## src/rtl/layer_transfer_sequencer_if.sv

```systemverilog
// layer_transfer_sequencer_if: source-read / destination-write memory bus
// between the transfer sequencer (master) and the two feature-map RAMs (slave).
interface layer_transfer_sequencer_if #(
  parameter int unsigned DATA_W = 64,
  parameter int unsigned ADDR_W = 16
);
  logic              rd_en;
  logic [ADDR_W-1:0] rd_addr;
  logic [DATA_W-1:0] rd_data;
  logic              wr_en;
  logic [ADDR_W-1:0] wr_addr;
  logic [DATA_W-1:0] wr_data;
  logic              wr_ready;

  modport master (
    output rd_en,
    output rd_addr,
    input  rd_data,
    output wr_en,
    output wr_addr,
    output wr_data,
    input  wr_ready
  );

  modport slave (
    input  rd_en,
    input  rd_addr,
    output rd_data,
    input  wr_en,
    input  wr_addr,
    input  wr_data,
    output wr_ready
  );
endinterface

```

## src/rtl/layer_transfer_sequencer.sv

```systemverilog
// layer_transfer_sequencer: copies one NUM_CH x DIM x DIM feature-map volume
// from the layer-1 output RAM to the layer-2 input RAM, one read then one
// write per element (x fastest, then y, then ch), and pulses done when the
// final write is accepted.
// Optional feature: define LAYER_TRANSFER_RELU_EN to load ReLU(rd_data)
// into the data register (negative two's-complement words become zero).
module layer_transfer_sequencer #(
  parameter int unsigned DATA_W  = 64,
  parameter int unsigned DIM     = 26,
  parameter int unsigned NUM_CH  = 16,
  parameter int unsigned IDX_W   = 16,
  parameter int unsigned ADDR_W  = 16,
  parameter int unsigned RD_BASE = 0,
  parameter int unsigned WR_BASE = 0
) (
  input  logic                       clk,
  input  logic                       reset,
  input  logic                       start,
  output logic                       busy,
  output logic                       done,
  output logic [IDX_W-1:0]           idx_x,
  output logic [IDX_W-1:0]           idx_y,
  output logic [IDX_W-1:0]           idx_ch,
  layer_transfer_sequencer_if.master mem
);

  localparam logic [IDX_W-1:0]  LP_X_MAX  = IDX_W'(DIM - 1);
  localparam logic [IDX_W-1:0]  LP_Y_MAX  = IDX_W'(DIM - 1);
  localparam logic [IDX_W-1:0]  LP_CH_MAX = IDX_W'(NUM_CH - 1);
  localparam logic [ADDR_W-1:0] LP_RD_BASE = ADDR_W'(RD_BASE);
  localparam logic [ADDR_W-1:0] LP_WR_BASE = ADDR_W'(WR_BASE);

  typedef enum logic [2:0] {
    S_IDLE = 3'd0,
    S_RD   = 3'd1,
    S_CAP  = 3'd2,
    S_WR   = 3'd3,
    S_FIN  = 3'd4
  } state_t;

  state_t            r_state;
  state_t            w_state_nxt;

  logic              r_busy;
  logic              r_done;
  logic              r_rd_en;
  logic              r_wr_en;
  logic [IDX_W-1:0]  r_x;
  logic [IDX_W-1:0]  r_y;
  logic [IDX_W-1:0]  r_ch;
  logic [ADDR_W-1:0] r_rd_addr;
  logic [ADDR_W-1:0] r_wr_addr;
  logic [DATA_W-1:0] r_data;

  logic              w_clr_idx;
  logic              w_adv_idx;
  logic              w_cap;
  logic              w_last;
  logic              w_x_wrap;
  logic              w_y_wrap;
  logic [DATA_W-1:0] w_cap_data;

  // Element-position decode from the current indices
  always_comb begin
    w_x_wrap = (r_x == LP_X_MAX);
    w_y_wrap = (r_y == LP_Y_MAX);
    w_last   = w_x_wrap && w_y_wrap && (r_ch == LP_CH_MAX);
  end

  // Value loaded into the data register when leaving CAP
  always_comb begin
`ifdef LAYER_TRANSFER_RELU_EN
    w_cap_data = mem.rd_data[DATA_W-1] ? '0 : mem.rd_data;
`else
    w_cap_data = mem.rd_data;
`endif
  end

  // State register
  always_ff @(posedge clk or posedge reset) begin
    if (reset) begin
      r_state <= S_IDLE;
    end else begin
      r_state <= w_state_nxt;
    end
  end

  // Next-state and datapath control decode
  always_comb begin
    w_state_nxt = r_state;
    w_clr_idx   = 1'b0;
    w_adv_idx   = 1'b0;
    w_cap       = 1'b0;
    case (r_state)
      S_IDLE: begin
        if (start) begin
          w_clr_idx   = 1'b1;
          w_state_nxt = S_RD;
        end
      end
      S_RD: begin
        w_state_nxt = S_CAP;
      end
      S_CAP: begin
        w_cap       = 1'b1;
        w_state_nxt = S_WR;
      end
      S_WR: begin
        if (mem.wr_ready) begin
          if (w_last) begin
            w_state_nxt = S_FIN;
          end else begin
            w_adv_idx   = 1'b1;
            w_state_nxt = S_RD;
          end
        end
      end
      S_FIN: begin
        w_state_nxt = S_IDLE;
      end
      default: begin
        w_state_nxt = S_IDLE;
      end
    endcase
  end

  // Status and strobe outputs registered from the next state
  always_ff @(posedge clk or posedge reset) begin
    if (reset) begin
      r_busy  <= 1'b0;
      r_done  <= 1'b0;
      r_rd_en <= 1'b0;
      r_wr_en <= 1'b0;
    end else begin
      r_busy  <= (w_state_nxt != S_IDLE);
      r_done  <= (w_state_nxt == S_FIN);
      r_rd_en <= (w_state_nxt == S_RD);
      r_wr_en <= (w_state_nxt == S_WR);
    end
  end

  // Index walk; addresses track the linear offset, which rises by one per element
  always_ff @(posedge clk or posedge reset) begin
    if (reset) begin
      r_x       <= '0;
      r_y       <= '0;
      r_ch      <= '0;
      r_rd_addr <= '0;
      r_wr_addr <= '0;
    end else if (w_clr_idx) begin
      r_x       <= '0;
      r_y       <= '0;
      r_ch      <= '0;
      r_rd_addr <= LP_RD_BASE;
      r_wr_addr <= LP_WR_BASE;
    end else if (w_adv_idx) begin
      r_rd_addr <= r_rd_addr + ADDR_W'(1);
      r_wr_addr <= r_wr_addr + ADDR_W'(1);
      if (w_x_wrap) begin
        r_x <= '0;
        if (w_y_wrap) begin
          r_y  <= '0;
          r_ch <= r_ch + IDX_W'(1);
        end else begin
          r_y <= r_y + IDX_W'(1);
        end
      end else begin
        r_x <= r_x + IDX_W'(1);
      end
    end
  end

  // Data register: one cycle after the read strobe the source word is valid
  always_ff @(posedge clk or posedge reset) begin
    if (reset) begin
      r_data <= '0;
    end else if (w_cap) begin
      r_data <= w_cap_data;
    end
  end

  assign busy        = r_busy;
  assign done        = r_done;
  assign idx_x       = r_x;
  assign idx_y       = r_y;
  assign idx_ch      = r_ch;
  assign mem.rd_en   = r_rd_en;
  assign mem.rd_addr = r_rd_addr;
  assign mem.wr_en   = r_wr_en;
  assign mem.wr_addr = r_wr_addr;
  assign mem.wr_data = r_data;

endmodule

```

## src/flat_wrapper.sv

```systemverilog
// flat-port wrapper written by rule: the top's interface ports become plain ports
module layer_transfer_sequencer_flat 
#(
  parameter int unsigned DATA_W  = 64,
  parameter int unsigned DIM     = 26,
  parameter int unsigned NUM_CH  = 16,
  parameter int unsigned IDX_W   = 16,
  parameter int unsigned ADDR_W  = 16,
  parameter int unsigned RD_BASE = 0,
  parameter int unsigned WR_BASE = 0
)
  (clk, reset, start, busy, done, idx_x, idx_y, idx_ch, mem_rd_en, mem_rd_addr, mem_rd_data, mem_wr_en, mem_wr_addr, mem_wr_data, mem_wr_ready);
  layer_transfer_sequencer_if #(.DATA_W(DATA_W), .ADDR_W(ADDR_W)) mem_i ();
  input  logic clk;
  input  logic reset;
  input  logic start;
  output logic busy;
  output logic done;
  output logic [IDX_W-1:0] idx_x;
  output logic [IDX_W-1:0] idx_y;
  output logic [IDX_W-1:0] idx_ch;
  output wire logic [$bits(mem_i.rd_en)-1:0] mem_rd_en;
  output wire logic [$bits(mem_i.rd_addr)-1:0] mem_rd_addr;
  input wire logic [$bits(mem_i.rd_data)-1:0] mem_rd_data;
  output wire logic [$bits(mem_i.wr_en)-1:0] mem_wr_en;
  output wire logic [$bits(mem_i.wr_addr)-1:0] mem_wr_addr;
  output wire logic [$bits(mem_i.wr_data)-1:0] mem_wr_data;
  input wire logic [$bits(mem_i.wr_ready)-1:0] mem_wr_ready;
  assign mem_rd_en = mem_i.rd_en;
  assign mem_rd_addr = mem_i.rd_addr;
  assign mem_i.rd_data = mem_rd_data;
  assign mem_wr_en = mem_i.wr_en;
  assign mem_wr_addr = mem_i.wr_addr;
  assign mem_wr_data = mem_i.wr_data;
  assign mem_i.wr_ready = mem_wr_ready;
  layer_transfer_sequencer #(.DATA_W(DATA_W), .DIM(DIM), .NUM_CH(NUM_CH), .IDX_W(IDX_W), .ADDR_W(ADDR_W), .RD_BASE(RD_BASE), .WR_BASE(WR_BASE)) u_core (.clk(clk), .reset(reset), .start(start), .busy(busy), .done(done), .idx_x(idx_x), .idx_y(idx_y), .idx_ch(idx_ch), .mem(mem_i));
endmodule
```

## config.mk

```make
export PLATFORM = asap7
export DESIGN_NAME = layer_transfer_sequencer_flat
export DESIGN_NICKNAME = d
export VERILOG_FILES = /design/src/rtl/layer_transfer_sequencer_if.sv /design/src/rtl/layer_transfer_sequencer.sv /design/src/flat_wrapper.sv
export SDC_FILE = /design/constraint.sdc
export NUM_CORES = 1
export LEC_CHECK = 0
export ABC_AREA = 1
export CAP_MARGIN = 20
export CORE_MARGIN = 1
export CORE_UTILIZATION = 50
export CORNER = TC
export CTS_BUF_LIST = BUFx4_ASAP7_75t_R
export DETAILED_ROUTE_END_ITERATION = 10
export DONT_BUFFER_PORTS = 1
export PLACE_DENSITY = 0.79
export SKIP_CTS_REPAIR_TIMING = 1
export SYNTH_ARGS = -nofsm -noshare
export SYNTH_HDL_FRONTEND = slang
export SYNTH_SLANG_ARGS = --single-unit
```

## constraint.sdc

```tcl
# times in ps, capacitances in fF
create_clock -name clk -period 1090 [get_ports clk]
set_input_delay 218 -clock clk [delete_from_list [all_inputs] [get_ports clk]]
set_output_delay 218 -clock clk [all_outputs]
set_load 2 [all_outputs]
```

==> results of run 1 <==
## cell usage in the layout, fill, tap and decap left out, types with 10 or more instances in the layout
master         n
AND3x1        81
INVx1        163
OA21x2        14
AND2x2        18
XOR2x2        39
TIEHIx1      150
NAND3x1       10
AOI21x1       17
NOR2x1        80
AO22x1        17
AO21x1        80
OAI21x1       45
NAND2x1      114
DFFASRHQNx1  150
BUFx4         17
## cell families (layout without fill, tap and decap cells)
logic type | Yosys count | count (layout) | share of synthesized area, %
AOI/OAI and AO/OA | 178 | 178 | 14.9
xor gates and xnor gates | 39 | 39 | 4.98
buffers and inverters | 218 | 211 | 9.20
DFF | 150 | 150 | 45.3
other | 1 | 150 | 0.0348
and+or+nand+nor | 342 | 342 | 25.6
## final timing paths
path	slack, ps	cells past startpoint	end
min	61	1	u_core.idx_ch[9]
min reg2reg	61	1	u_core.idx_ch[9]
min in group asynchronous	155	1	u_core.mem.wr_data[11]
max in group asynchronous	739	2	u_core.idx_x[11]
max	527	7	u_core.idx_x[1]
max reg2reg	527	7	u_core.idx_x[1]
## cells in the mapped netlist (9+ instances only)
master         n  share of area, %
INVx1        164               5.7
DFFASRHQNx1  150                45
NAND2x1      114               7.9
AND3x1        81               5.6
AO21x1        80               5.6
NOR2x1        80               5.6
OAI21x1       45               4.2
XOR2x2        39               5.0
BUFx2         36               2.1
AND2x2        18               1.3
AO22x1        17               1.8
AOI21x1       17               1.6
OA21x2        14               1.1
NAND3x1       10               1.3
AND4x1         9              0.73
NOR3x1         9               1.1
## routing by layer
| layer | vias up | track usage [%] | share of wire [%] |
|---|---|---|---|
| M1 | 3014 | - | - |
| M4 | 94 | 5.53 | 16 |
| M3 | 564 | 17.2 | 45 |
| M6 | 0 | 0 | 0 |
| M7 | - | 0 | 0 |
| M2 | 4537 | 21.9 | 35 |
| M5 | 2 | 2.09 | 3.2 |
## per-stage QoR
step | worst slack [ps] | hold slack [ps] | utilization, % | instances
final | 527 | 61.1 | 55.2 | 1186
after global routing | 501 | 63.5 | 55.2 | 1186
after CTS | 504 | 61.2 | 55.1 | 1185
after detailed placement | 509 | 62.4 | 53.5 | 1153
after global placement | 513 | 61.7 | 53.5 | 1153
after floorplan | 465 | 60.0 | - | 1077
## final cells by class
type	instances	area (sq um)	area share [%]
clock inverters	15	2.11	1.55
multi-input cells	559	57.1	41.9
tie cells	150	6.56	4.82
flip-flops and latches	150	56.9	41.7
clock buffers	17	1.74	1.27
well taps	116	3.38	2.48
repair buffers	8	0.816	0.599
inverters	171	7.65	5.62
## critical path: cells and delay by family, from the launching register on
family          cells  cell delay, ps
simple gates        3             215
compound gates      1              26
buf+inv             3             161
flops               1             138
## state kept, by name, indices dropped and copies added, names as in the netlist
| signal | count |
|---|---|
| u_core.mem.rd_addr | 16 |
| u_core.r_state | 2 |
| u_core.idx_x | 16 |
| u_core.busy | 1 |
| u_core.done | 1 |
| u_core.mem.wr_en | 1 |
| u_core.mem.wr_addr | 16 |
| u_core.mem.rd_en | 1 |
| u_core.idx_ch | 16 |
| u_core.idx_y | 16 |
| u_core.mem.wr_data | 64 |
## power groups by stage
stage | sequential, mW | clock [mW] | combinational (mW)
finish | 0.257 | 0.104 | 0.291
global route | 0.261 | 0.111 | 0.306
CTS | 0.257 | 0.106 | 0.292
global placement | 0.260 | 0 | 0.288
detailed placement | 0.261 | 0 | 0.291
floorplan | 0.245 | 0 | 0.289
==> impl_metrics.ini, run 1 <==
[worst_setup_path]
startpoint_type = flop
slowest_stage = DFFASRHQNx1
worst_ep_arrival_time_ps = 633
critPathCaptureType = flop
cp_cell_sequence = BUFx3 -> AND4x1 -> INVx1 -> BUFx3 -> NAND2x1 -> NOR2x1 -> AO21x1
worst-setup-path-type = reg -> reg
crit_fanout = 41
timing.rr.start = u_core.r_state[0]
critPathMostFrequentCell = BUFx3
max_stage_delay_ps = 138
cp-startpoint = u_core.r_state[0]
cp.required_ps = 1160

[timing]
min_period_over_period_pct = 51.7
rsz0062_at_grt = no
fmax_mhz = 1780
tns_ps = 0
worst_slew_pin_slew_ps = 212
slew_violations = 0
setup_viol = 0
finClkSkew_ps = 7.19
period_minus_slack_ps = 563
hold_viol_final = 0
slew_headroom_pct = 33.8

[clock_tree]
cts_sinks = 150
clk-insertion-delay-late_ps = 78
ctsHtreeMaxLevel = 4
numCtsBuffers = 17
clkTransAtPathRegs_ps = 27
cts_root_buf = BUFx4
clockBufferDepth = 2
cts_tree = done

[floorplanning]
die_h_microns = 17.8
rows = 58
io_pins = 216
die_w_microns = 17.8
core_area_sq_um = 247
dieArea_sq_um = 318
initial_core_util_pct = 50.8

[layout]
area_growth_pct = 8.50
diodes = 0
nets = 1125
drive_above_1_share_pct = 12.4
n_fill_cell = 1257
fin_area_sq_um = 136

[routing]
routed_wl_microns = 2510
firstDrtPassIters = 4
num_vias = 8211
wl_m3_microns = 1130
viasPerCell = 6.92
wl_per_cell_microns = 2.11
drt_iter0_markers = 276
drt-m2-wl_microns = 888
dr_wl_m4_microns = 410
ant_nets = 0
drc = 0

[logic_synthesis]
ys_async_sr_fraction_pct = 100
yosys_warnings = 1
seq_area_frac_synth_pct = 45.3
syn_inst = 928
synth_area_sq_um = 126
syn_avg_cell_area_sq_um = 0.135
ys_ff_latch = 150
synth-main-ff-cell = DFFASRHQNx1
ys_types = 32

[global_routing]
grt_pass1_wl_microns = 3900
track_usage_pct = 9.38
grt_max_degree = 83
grt_pass1_vias = 7322
grt_overflow = 0

[pwr]
swShare_pct = 45.5
pwr-share-seq_pct = 39.4
p_per_area_mw_per_mm2 = 4780
clockPowerShare_pct = 15.9
combinationalPowerShare_pct = 44.7
switchingPower_mw = 0.296
finalPower_mw = 0.651
p_leak_nw = 86.1
max-vdd-ir-drop_mv = 2.06
p_int_mw = 0.355

[outcome]
run_status = finished clean

[placement]
place_area_sq_um = 132
place.gp.congestion = 0.550
io_buffers = 0
dp_hpwl_microns = 1810

[worst_hold_path]
min_from = u_core.idx_ch[9]
hp-class = reg -> reg

[job]
maxCapViolCount = 0
No activity file was read; power rests on OpenSTA's default activity.
==> run 2: changes to the inputs <==
--- a/config.mk
+++ b/config.mk
@@ -13,7 +13,7 @@
 export CTS_BUF_LIST = BUFx4_ASAP7_75t_R
 export DETAILED_ROUTE_END_ITERATION = 10
 export DONT_BUFFER_PORTS = 1
-export PLACE_DENSITY = 0.79
+export PLACE_DENSITY = 0.81
 export SKIP_CTS_REPAIR_TIMING = 1
 export SYNTH_ARGS = -nofsm -noshare
 export SYNTH_HDL_FRONTEND = slang
==> constraint.sdc (replaced) <==
# times in ps, capacitances in fF
create_clock -name clk -period 450 [get_ports clk]
set_input_delay 90 -clock clk [delete_from_list [all_inputs] [get_ports clk]]
set_output_delay 90 -clock clk [all_outputs]
set_load 2 [all_outputs]
==> run 2 against run 1 <==
Net effect: final area about the same; utilization about the same; combinational power increased by 150%; register-to-register slack got worse by 460 ps; clock power increased by 130%; total power increased by 140%.
==> impl_metrics.ini, run 2 (same netlist as run 1, synthesis figures left out) <==
[placement]
dp_hpwl_microns = 1830
place.gp.congestion = 0.534
place_area_sq_um = 133
io_buffers = 0

[floorplanning]
initial_core_util_pct = 50.8
io_pins = 216
die_h_microns = 17.8
die_w_microns = 17.8
dieArea_sq_um = 318
core_area_sq_um = 247
rows = 58

[routing]
drc = 0
viasPerCell = 6.90
routed_wl_microns = 2490
dr_wl_m4_microns = 382
drt-m2-wl_microns = 917
ant_nets = 0
num_vias = 8220
firstDrtPassIters = 4
drt_iter0_markers = 274
wl_m3_microns = 1110
wl_per_cell_microns = 2.09

[worst_hold_path]
hp-class = in -> async

[worst_setup_path]
startpoint_type = flop
critPathCaptureType = flop
reg2regPathDepth = 10
cp.required_ps = 517
rrSetupSlack_ps = 64
worst-setup-path-type = reg -> reg
worst_ep_arrival_time_ps = 453
r2r_end = u_core.mem.wr_addr[15]
crit_fanout = 23
timing.rr.start = u_core.idx_y[1]

[layout]
fin_area_sq_um = 136
drive_above_1_share_pct = 12.8
layout_common_cells = INVx1 (163), DFFASRHQNx1 (150), TIEHIx1 (150), NAND2x1 (114), AND3x1 (81)
final_common_cell = INVx1
diodes = 0
n_fill_cell = 1355
largest_reg_flops = 64
nets = 1130
area_growth_pct = 8.56

[outcome]
run_status = finished clean

[pwr]
combinationalPowerShare_pct = 45.6
p_leak_nw = 86.8
swShare_pct = 45.1
p_per_area_mw_per_mm2 = 11500
pwr-share-seq_pct = 38.9
switchingPower_mw = 0.710
clockPowerShare_pct = 15.5
p_int_mw = 0.864
max-vdd-ir-drop_mv = 5.06

[timing]
hold_viol_final = 0
setup_viol = 0
slew_headroom_pct = 33.7
finClkSkew_ps = 7.06
fmax_mhz = 2590
rsz0062_at_grt = no
slew_violations = 0
min_period_over_period_pct = 85.8
worst_slew_pin_slew_ps = 212
period_minus_slack_ps = 386
tns_ps = 0

[clock_tree]
cts_sinks = 150
cts_tree = done
clkTransAtPathRegs_ps = 28
clockBufferDepth = 2
cts_root_buf = BUFx4
clk-insertion-delay-late_ps = 77
numCtsBuffers = 17
ctsHtreeMaxLevel = 4

[job]
maxCapViolCount = 0

[global_routing]
track_usage_pct = 9.34
grt_max_degree = 79
grt_overflow = 0
grt_pass1_vias = 7390
grt_pass1_wl_microns = 3880
## run 2: cell type report
class	count	area, sq um	share of cell area (%)
multi-input cells	559	57.1	41.9
inverters	171	7.65	5.62
clock inverters	14	1.47	1.08
well taps	116	3.38	2.48
tie cells	150	6.56	4.81
repair buffers	13	1.43	1.05
clock buffers	18	1.84	1.35
flip-flops and latches	150	56.9	41.7
## run 2: worst max-delay path by stage
| stage | to | cells after the start | slack (ps) | from |
|---|---|---|---|---|
| finish | u_core.mem.wr_addr[15] | 10 | 64 | u_core.idx_y[1] |
| global route | u_core.idx_x[1] | 11 | 41 | u_core.idx_y[3] |
| CTS | u_core.mem.wr_addr[14] | 11 | 61 | u_core.idx_y[3] |
| detailed placement | u_core.mem.wr_addr[14] | 11 | 69 | u_core.idx_y[3] |
| global placement | u_core.mem.wr_addr[14] | 11 | 76 | u_core.idx_y[3] |
| floorplan | u_core.idx_y[4] | 11 | 98 | u_core.idx_y[3] |
## run 2: metal layers
layer,track usage (%),vias to the layer above,part of all wire [%]
M6,0,0,0
M7,0,-,0
M5,1.90,0,3.2
M3,17.3,583,45
M1,-,3024,-
M2,22.5,4522,37
M4,4.67,91,15
## run 2: worst max-delay path, cell delays in order (launching register included)
cell and delay [ps]:
DFFASRHQNx1 94, INVx3 25, NOR2x1 18, NAND2x1 19, NOR2x1 15, NAND2x1 18
NOR2x1 18, AOI21x1 33, NOR2x1 77, NAND2x1 37, OAI21x1 16
## run 2: stage by stage
step	setup WS, ps	cells	utilization (%)	hold WS (ps)	power (mW)
final	63.9	1191	55.2	17.6	1.57
after global placement	75.5	1159	53.8	62.0	1.33
after global routing	40.7	1191	55.2	9.72	1.64
after floorplan	98.2	1077	-	60.0	1.29
after CTS	60.9	1191	55.2	21.8	1.58
after detailed placement	69.4	1159	53.8	62.7	1.34
## run 2: power groups by stage
stage	Sequential [mW]	Clock, mW	Combinational (mW)
global route	0.621	0.262	0.754
floorplan	0.592	0	0.699
detailed placement	0.624	0	0.718
finish	0.612	0.244	0.718
global placement	0.621	0	0.712
CTS	0.612	0.250	0.722
